==> src/rtl/mux_4_1_arbiter.sv <==
// Round-robin arbiter for four requesters sharing one 4:1 mux. Grants are held
// until the owner drops its request or MAX_HOLD cycles elapse.
module mux_4_1_arbiter #(
    parameter int MAX_HOLD = 8
) (
    input  logic       Clk,
    input  logic       Rst,
    input  logic [3:0] Req,
    input  logic       In0,
    input  logic       In1,
    input  logic       In2,
    input  logic       In3,
    output logic [3:0] Gnt,
    output logic       Sel1,
    output logic       Sel0,
    output logic       Out,
    output logic       Valid,
    output logic       Timeout
);

    localparam int CNT_W = (MAX_HOLD > 1) ? $clog2(MAX_HOLD) : 1;
    localparam logic [CNT_W-1:0] CNT_LAST = CNT_W'(MAX_HOLD - 1);

    typedef enum logic {
        IDLE = 1'b0,
        BUSY = 1'b1
    } state_t;

    state_t           state_reg;
    logic [3:0]       gnt_reg;
    logic [1:0]       sel_reg;
    logic [1:0]       ptr_reg;
    logic [CNT_W-1:0] cnt_reg;
    logic             timeout_reg;

    logic [3:0]       in_vec;
    logic [3:0]       rot_req;
    logic [1:0]       pick_off;
    logic [1:0]       pick_idx;
    logic             owner_req;

    assign in_vec = {In3, In2, In1, In0};

    // rot_req[i] is the request of the requester i positions after the pointer,
    // so the lowest set bit is the round-robin winner.
    genvar gi;
    generate
        for (gi = 0; gi < 4; gi++) begin : g_rot
            logic [1:0] idx;
            assign idx         = ptr_reg + 2'(gi);
            assign rot_req[gi] = Req[idx];
        end
    endgenerate

    always_comb begin
        pick_off = 2'd0;
        for (int i = 3; i >= 0; i--) begin
            if (rot_req[i]) begin
                pick_off = 2'(i);
            end
        end
    end

    assign pick_idx  = ptr_reg + pick_off;
    assign owner_req = Req[sel_reg];

    always_ff @(posedge Clk) begin
        if (Rst) begin
            state_reg   <= IDLE;
            gnt_reg     <= 4'b0000;
            sel_reg     <= 2'd0;
            ptr_reg     <= 2'd0;
            cnt_reg     <= '0;
            timeout_reg <= 1'b0;
        end else begin
            case (state_reg)
                IDLE: begin
                    timeout_reg <= 1'b0;
                    if (|Req) begin
                        state_reg <= BUSY;
                        gnt_reg   <= 4'b0001 << pick_idx;
                        sel_reg   <= pick_idx;
                        cnt_reg   <= '0;
                    end
                end
                BUSY: begin
                    // Owner drop takes precedence over an expiring hold counter.
                    if (!owner_req) begin
                        state_reg   <= IDLE;
                        gnt_reg     <= 4'b0000;
                        ptr_reg     <= sel_reg + 2'd1;
                        timeout_reg <= 1'b0;
                    end else if (cnt_reg == CNT_LAST) begin
                        state_reg   <= IDLE;
                        gnt_reg     <= 4'b0000;
                        ptr_reg     <= sel_reg + 2'd1;
                        timeout_reg <= 1'b1;
                    end else begin
                        cnt_reg <= cnt_reg + CNT_W'(1);
                    end
                end
                default: begin
                    state_reg <= IDLE;
                    gnt_reg   <= 4'b0000;
                end
            endcase
        end
    end

    assign Gnt     = gnt_reg;
    assign Sel1    = sel_reg[1];
    assign Sel0    = sel_reg[0];
    assign Valid   = (state_reg == BUSY);
    assign Out     = (state_reg == BUSY) ? in_vec[sel_reg] : 1'b0;
    assign Timeout = timeout_reg;

endmodule

==> config.mk <==
export PLATFORM = asap7
export DESIGN_NAME = mux_4_1_arbiter
export DESIGN_NICKNAME = d
export VERILOG_FILES = /design/src/rtl/mux_4_1_arbiter.sv
export SDC_FILE = /design/constraint.sdc
export NUM_CORES = 1
export LEC_CHECK = 0
export BUFFER_PORTS_ARGS = -buffer_cell BUFx2_ASAP7_75t_R
export CORE_ASPECT_RATIO = 0.9
export CORE_MARGIN = 1
export CORE_UTILIZATION = 50
export CORNER = TC
export DETAILED_ROUTE_END_ITERATION = 16
export PLACE_DENSITY = 0.77
export SYNTH_ARGS = -nofsm -noshare
export SYNTH_HDL_FRONTEND = slang
export SYNTH_SLANG_ARGS = --single-unit
==> constraint.sdc <==
# times in ps, capacitances in fF
create_clock -name Clk -period 283 [get_ports Clk]
set_input_delay 84.9 -clock Clk [delete_from_list [all_inputs] [get_ports Clk]]
set_output_delay 84.9 -clock Clk [all_outputs]
set_load 0.5 [all_outputs]
-- After elaboration in Yosys (flattened, before gate mapping)
Cells that the tools add are included.
- logic and storage cells: 64
- memory bits (writable): 0
- bits in latches: 0
- register bits: 13
- memories kept: 0
- ROM bits: 0
- magnitude comparators: 5
- divide/modulo/power cells: 0
- bitwise operators: 1
- $mul: 0
- $add $sub $neg: 6
- shift operators: 1
- reduce and logical (&&, ||, !) cells: 5
- multiplexer cells: 34
- equality and inequality tests: 6
- operators with widths (kind ; number):
    $lt A2 B3 Y1 const B ; 5
    $bmux W1 S2 ; 6
    $mux W1 ; 12
    $mux W2 ; 6
    $mux W4 ; 3
    $mux W3 ; 3
    $pmux W4 S2 ; 1
    $pmux W3 S2 ; 1
    $reduce_and A2 Y1 ; 3
    $add A2 B1 Y2 const B ; 2
    $add A2 B2 Y2 const B ; 2
    $ne A2 B1 Y1 const B ; 2
    $ne A2 B2 Y1 const B ; 2
    $pmux W1 S2 ; 2
    $reduce_or A4 Y1 ; 1
    $shl A1 B2 Y4 const A ; 1
    $add A3 B1 Y3 const B ; 1
    $eq A3 B3 Y1 const B ; 1
    $ne A3 B2 Y1 const B ; 1
    $reduce_and A3 Y1 ; 1
    $add A2 B2 Y2 ; 1
    $not A1 Y1 ; 1

-- Logic depth before layout (Yosys ltp)
Gate-level depths: netlist (run 1).
- depth in word-level cells: 11
- gate-level depth with buffers: 7

-- Worst setup path after synthesis (run 1)
Ideal clock, no wire load.
- kind: input to register
- from: input port Req[2]
- to: register cnt_reg[0]
- arrival: 261.4 ps
- required time: 264.4 ps
- cell stages on the path: 7
- slack: 3.0 ps
- path buffers: 2
- path through: BUFx3 -> OR2x2 -> OR3x1 -> NAND2x1 -> BUFx3 -> AND3x1 -> OA21x2
- longest elaborated chain between the ends: 4
- elaborated cells on any way between the ends: 6
- ends and longest elaborated chain (element ; RTL line ; source):
    start: declaration ; 8 ; input logic [3:0] Req,
    $bmux W1 S2 ; 65 ; assign owner_req = Req[sel_reg];
    $mux W1 (not written as such) ; 65 ;
    $ne A2 B1 Y1 (no source line) ; - ;
    $reduce_and A3 Y1 (no source line) (*) ; - ;
    end signal: assignment ; 99 ; cnt_reg <= cnt_reg + CNT_W'(1);
    end: declaration ; 33 ; logic [CNT_W-1:0] cnt_reg;
Mark *: on every way between the ends. The rest lies on a longest branch, timed or not. The select of a mux whose other input is x is not followed.
A chain may end at the register's enable or synchronous reset.

-- Worst setup path in the final report (run 1)
- from: register sel_reg[1]
- to: output port Out
- longest elaborated chain between the ends: 3
- ends and longest elaborated chain (element ; RTL line ; source):
    start: declaration ; 31 ; logic [1:0] sel_reg;
    start signal: assignment ; 82 ; sel_reg <= pick_idx;
    $bmux W1 S2 ; 114 ; assign Out = (state_reg == BUSY) ? in_vec[sel_reg] : 1'b0;
    $mux W1 (not written as such) ; 114 ;
    $mux W1 ; 114 ;
    end: declaration ; 16 ; output logic Out,
No other way between the ends. The select of a mux whose other input is x is not followed.

==> impl_metrics.env, run 1 <==
export IMPL_largest_reg_flops=4
export IMPL_dieArea_sq_um=51.16
export IMPL_p_leak_nw=14.73
export IMPL_grt_use_total_pct=6.152
export IMPL_min_from="Rst"
export IMPL_final_max_slew_violation_count=0
export IMPL_r2r_start="sel_reg[1]$_SDFFE_PP0P_"
export IMPL_postCtsSetupBuffers=0
export IMPL_ant_nets=0
export IMPL_drtPass1Iterations=4
export IMPL_crit_start="sel_reg[1]$_SDFFE_PP0P_"
export IMPL_setup_viol_count_final=1
export IMPL_avgSynthCellArea_sq_um=0.1174
export IMPL_hold_path_class="in -> reg"
export IMPL_layout_worst_path_cycle_share_pct=113.8
export IMPL_clock_skew_ps=2.986
export IMPL_core_sq_um=24.79
export IMPL_synth_fp_nets=123
export IMPL_yosysTopAreaCell="DFFHQNx1"
export IMPL_grt_pass1_wl_microns=430
export IMPL_yosysTopAreaCellShare_pct=28.57
export IMPL_ys_seq_area_share_pct=28.57
export IMPL_wl_m4_microns=24
export IMPL_drc_errors=0
export IMPL_crit_path_end_kind="output port"
export IMPL_crit_fanout=3
export IMPL_crit_type="reg -> out"
export IMPL_synthAdderAreaFrac_pct=0.9890
export IMPL_ctsHoldBuffers=0
export IMPL_clockRootBuffer="BUFx2"
export IMPL_dpl_cell_area_sq_um=16.49
export IMPL_io_buffers=18
export IMPL_clkSinkCount=13
export IMPL_die_h_microns=6.886
export IMPL_ys_top_cells_by_area="DFFHQNx1 29%, OA211x2 6.2%, AO21x1 5.9%"
export IMPL_drive_above_1_share_pct=47.59
export IMPL_cts_htree_levels=1
export IMPL_area_delta_synth_final_pct=27.03
export IMPL_wl_m3_microns=119
export IMPL_required_ps=198
export IMPL_design_area_sq_um=16.85
export IMPL_fin_ws_ps=-38.96
export IMPL_place_gp_congestion=0.5366
export IMPL_cts_tree="built"
export IMPL_violations="negative setup slack"
export IMPL_grt_overflow_total=0
export IMPL_cts_buffers=3
export IMPL_cp_start_kind="flop"
export IMPL_outcome="finished, violations left"
export IMPL_clkLatencyLatePin_ps=42
export IMPL_grt_pass1_vias=1028
export IMPL_wl_per_cell_microns=1.397
export IMPL_yosysUniqueCellTypes=32
export IMPL_synth_xor_area_share_pct=1.209
export IMPL_clk_pin_slew_ps=25
export IMPL_slew_headroom_pct=74.75
export IMPL_fmax_mhz=3106
export IMPL_start_util_pct=53.53
export IMPL_ios=19
export IMPL_fill_cells=143
export IMPL_ys_seq_elements=13
export IMPL_final_hold_viol_count=0
export IMPL_yosys_warnings=1
export IMPL_drt_m2_wl_microns=100
export IMPL_viasPerCell=6.056
export IMPL_fin_tns_setup_ps=-38.96
export IMPL_rsz0062_at_grt="true"
export IMPL_diodes=0
export IMPL_die_x_microns=7.429
export IMPL_pre_cts_ws_ps=-27.77
export IMPL_synth_comb_area_leader="compound AO/OA/AOI/OAI gates"
export IMPL_nets=156
export IMPL_synth_simple_area_share_pct=26.37
export IMPL_vdd_drop_max_uv=4120
export IMPL_drt_iter0_drc=21
export IMPL_rows=17
export IMPL_vias=1084
export IMPL_cts_buffer_depth=2
export IMPL_maxCapViolations=0
export IMPL_cellPowerDensity_nw_per_um2=10150
export IMPL_period_minus_slack_ps=322.0
export IMPL_grt_max_degree=10
export IMPL_finalWirelength_microns=250
export IMPL_tightest_slew_ps=80.81
export IMPL_syn_instance_count=113
export IMPL_syn_area_sq_um=13.27
export IMPL_hpwl_microns=204.7
export IMPL_synth_compound_area_share_pct=31.21
export IMPL_cp_data_arrival_time_ps=237
export IMPL_r2r_setup_slack_ps=16
==> report_power, final <==
part	total, W	switching, W	internal, W
Sequential	0.0000673	0.00000530	0.0000620
Combinational	0.0000715	0.0000318	0.0000397
Clock	0.0000324	0.0000180	0.0000144
==> cells in the mapped netlist (all sizes together) <==
library cell   n
MAJ            1
AND2           6
OA21           7
OR4            2
OAI21          1
AND4           2
DFFHQN        13
OR3            4
XOR2           1
NAND2          7
NOR3           1
OA211          7
AO221          2
AO32           1
AO22           1
AO21           9
AND3           7
BUF            7
AOI221         1
INV           18
OR2            4
NOR2           5
AOI22          1
AOI211         3
AO222          1
AOI21          1
==> worst paths after layout <==
| check | cells past startpoint | endpoint |
|---|---|---|
| hold reg to reg | 1 | cnt_reg[2]$_SDFFE_PP0P_ |
| hold / removal | 2 | Valid$_SDFF_PP0_ |
| setup / recovery | 5 | Out |
| setup reg to reg | 6 | cnt_reg[2]$_SDFFE_PP0P_ |
==> cell type report <==
cell class,count,area (sq um),area share (%)
timing repair buffer,35,2.931,17.39
tap,34,0.9914,5.882
clock buffer,4,0.2916,1.730
sequential,13,3.791,22.49
multi-input combinational,75,7.990,47.40
inverter,18,0.8602,5.104
==> per-stage QoR <==
stage | total power (W) | cells | hold slack, ps | utilization, %
after floorplan | 0.0001216 | 113 | 55.48 | -
after global placement | 0.0001393 | 175 | 58.10 | 66.53
after detailed placement | 0.0001404 | 175 | 59.49 | 66.53
after CTS | 0.0001711 | 179 | 57.93 | 68.00
after global routing | 0.0001760 | 179 | 57.92 | 68.00
final | 0.0001711 | 179 | 58.35 | 68.00
==> logic make-up (layout without fill, tap and decap cells) <==
| family | after synthesis | after routing |
|---|---|---|
| AND/OR/NAND/NOR | 38 | 38 |
| AO/OA/AOI/OAI | 35 | 35 |
| XOR/XNOR | 1 | 1 |
| flip-flops | 13 | 13 |
| buffers and inverters | 25 | 57 |
| adder cells (fa/ha/maj) | 1 | 1 |
==> cells in the final DEF (no fill, tap or decap) <==
cell type  Yosys  layout
BUFx2          3      21
INVx1         16      16
BUFx3          2      16
DFFHQNx1      13      13
AO21x1         9       9
OA211x2        7       7
NAND2x1        7       7
OA21x2         7       7
AND3x1         7       7
AND2x2         6       6
NOR2x1         5       5
OR3x1          4       4
OR2x2          3       3
AOI211x1       3       3
AO221x1        2       2
AND4x1         2       2
BUFx6f         2       2
INVx5          1       1
INVx2          1       1
OR2x6          0       1
OR4x2          1       1
AOI21x1        1       1
AOI22x1        1       1
MAJx2          1       1
AO32x1         1       1
AO22x1         1       1
AO222x2        1       1
AOI221x1       1       1
XOR2x2         1       1
OR4x1          1       1
OAI21x1        1       1
NOR3x1         1       1
==> per-layer routing <==
metal  part of all wire [%]  vias to the layer above  GRT usage (%)
M1                        -                      456              -
M2                       40                      571          14.09
M3                       48                       51          11.51
M4                      9.6                        6          2.278
M5                      2.4                        0          2.176
M6                        0                        0              0
M7                        0                        -              0
==> critical path, cell delays in order (launching register included) <==
cell,delay [ps]
DFFHQNx1,63
AND2x2,28
AO21x1,24
OR2x6,26
OA211x2,35
BUFx3,18
==> what timing repair did <==
| item | in CTS | in global routing |
|---|---|---|
| setup endpoints to repair | 1 | 1 |
| resized for setup | 2 | 0 |
| pin swaps | 2 | 2 |
(Power assumes the default switching activity.)
==> run 2: changes to the inputs <==
Settings changed: CELL_PAD_IN_SITES_DETAIL_PLACEMENT from default to 0, CELL_PAD_IN_SITES_GLOBAL_PLACEMENT from default to 1, CORE_UTILIZATION 50 to 38, PLACE_DENSITY 0.77 to 0.83, SLEW_MARGIN from default to 20.
==> impl_metrics.env, run 2 (synthesized netlist as in run 1, its figures left out) <==
export IMPL_outcome="finished, violations left"
export IMPL_violations="negative setup slack"
export IMPL_cp_data_arrival_time_ps=234
export IMPL_path_depth=5
export IMPL_design_area_sq_um=17.23
export IMPL_slew_headroom_pct=73.43
export IMPL_grt_max_degree=11
export IMPL_seqPwrFrac_pct=39.3
export IMPL_ios=19
export IMPL_clockPowerShare_pct=18.7
export IMPL_grt_overflow_total=0
export IMPL_cellPowerDensity_nw_per_um2=9933
export IMPL_final_max_slew_violation_count=0
export IMPL_dieArea_sq_um=62.57
export IMPL_final_common_cell="BUFx2"
export IMPL_clkLatencyLatePin_ps=42
export IMPL_tightest_slew_ps=85.03
export IMPL_core_sq_um=33.24
export IMPL_nets=157
export IMPL_final_cell_mix="21 x BUFx2, 16 x INVx1, 15 x BUFx3"
export IMPL_finalWirelength_microns=257
export IMPL_hold_path_class="in -> reg"
export IMPL_grt_pass1_wl_microns=434
export IMPL_drt_iter0_drc=22
export IMPL_clockRootBuffer="BUFx2"
export IMPL_cp_num_buf_inv=1
export IMPL_required_ps=198
export IMPL_crit_type="reg -> out"
export IMPL_hold_path_depth=2
export IMPL_power_frac_comb_pct=42.0
export IMPL_rows=20
export IMPL_p_switching_w=0.00005482
export IMPL_fin_ws_ps=-36.27
export IMPL_worst_path_max_delay_cell="DFFHQNx1"
export IMPL_slowest_delay_ps=62
export IMPL_vdd_drop_max_uv=1901
export IMPL_crit_start="sel_reg[1]$_SDFFE_PP0P_"
export IMPL_drive_above_1_share_pct=47.95
export IMPL_final_hold_viol_count=0
export IMPL_cts_buffer_depth=2
export IMPL_viasPerCell=5.742
export IMPL_layout_worst_path_cycle_share_pct=112.8
export IMPL_grt_pass1_vias=1042
export IMPL_crit_fanout=3
export IMPL_swShare_pct=32.02
export IMPL_crit_family="flip-flops"
export IMPL_cts_buffers=3
export IMPL_reg2regPathDepth=4
export IMPL_wl_per_cell_microns=1.382
export IMPL_crit_path_end_kind="output port"
export IMPL_crit_chain="AND2x2 > AO21x1 > OR2x6 > OA211x2 > BUFx3"
export IMPL_period_minus_slack_ps=319.3
export IMPL_hpwl_microns=209.5
export IMPL_min_from="Rst"
export IMPL_cts_htree_levels=1
export IMPL_setup_viol_count_final=1
export IMPL_ant_nets=0
export IMPL_cp_start_kind="flop"
export IMPL_fmax_mhz=3132
export IMPL_clock_skew_ps=2.965
export IMPL_vias=1068
export IMPL_final_cells=186
export IMPL_rsz0062_at_grt="true"
export IMPL_maxCapViolations=0
export IMPL_start_util_pct=39.91
export IMPL_place_gp_congestion=0.5424
export IMPL_p_int_w=0.0001163
export IMPL_placedCellCount=182
export IMPL_dpl_cell_area_sq_um=16.87
export IMPL_cts_tree="built"
export IMPL_diodes=0
export IMPL_drc_errors=0
export IMPL_clkSinkCount=13
export IMPL_grt_use_total_pct=5.316
export IMPL_r2r_start="sel_reg[0]$_SDFFE_PP0P_"
export IMPL_io_buffers=18
export IMPL_die_x_microns=8.228
export IMPL_die_h_microns=7.605
export IMPL_largest_reg_flops=4
export IMPL_clk_pin_slew_ps=25
export IMPL_p_leak_nw=14.95
export IMPL_area_delta_synth_final_pct=29.89
export IMPL_drtPass1Iterations=3
==> run 2: what timing repair did <==
item / 4_1_cts / 5_1_grt
setup buffers: 0 / 0
hold buffers: 0 / 0
endpoints found under the setup margin: 1 / 1
pin swaps: 2 / 2
resized for setup: 2 / 0
cloned: 0 / 0
==> run 2: worst paths after layout <==
check / end / slack (ps)
setup / recovery: Out / -36
hold / removal: cnt_reg[2]$_SDFFE_PP0P_ / 59
setup reg to reg: cnt_reg[2]$_SDFFE_PP0P_ / 12
hold reg to reg: cnt_reg[2]$_SDFFE_PP0P_ / 60
==> run 2: power by group through the flow <==
stage | Combinational (W) | Sequential, W | Clock [W]
after floorplan | 0.0000553 | 0.0000663 | 0
after global placement | 0.0000704 | 0.0000694 | 0
after detailed placement | 0.0000713 | 0.0000694 | 0
after CTS | 0.0000721 | 0.0000673 | 0.0000324
after global routing | 0.0000752 | 0.0000677 | 0.0000348
final | 0.0000719 | 0.0000673 | 0.0000321
==> run 2: final cells by class <==
class | instances | area (sq um)
inverter | 18 | 0.8602
multi-input combinational | 75 | 7.990
sequential | 13 | 3.791
tap | 40 | 1.166
timing repair buffer | 36 | 3.135
clock buffer | 4 | 0.2916
fill | 206 | 16.01
==> run 2: routing by layer <==
metal	share of wire [%]	vias up	wire length, microns	global-route usage, %
M7	0	-	0	0
M6	0	0	0	0
M5	2.3	0	6	1.464
M4	8.2	9	21	2.732
M3	49	38	126	10.87
M2	40	563	102	10.87
M1	-	458	-	-
==> run 2: stage by stage <==
stage               total power [W]  worst slack (ps)  hold slack [ps]  setup TNS (ps)  util [%]
floorplan                 0.0001216             2.955            55.48               0         -
global placement          0.0001398            -25.29            58.37          -27.37     50.75
detailed placement        0.0001407            -26.54            58.70          -31.73     50.75
CTS                       0.0001718            -38.04            58.62          -38.04     51.84
global route              0.0001777            -46.24            57.74          -46.24     51.84
finish                    0.0001712            -36.27            59.21          -36.27     51.84
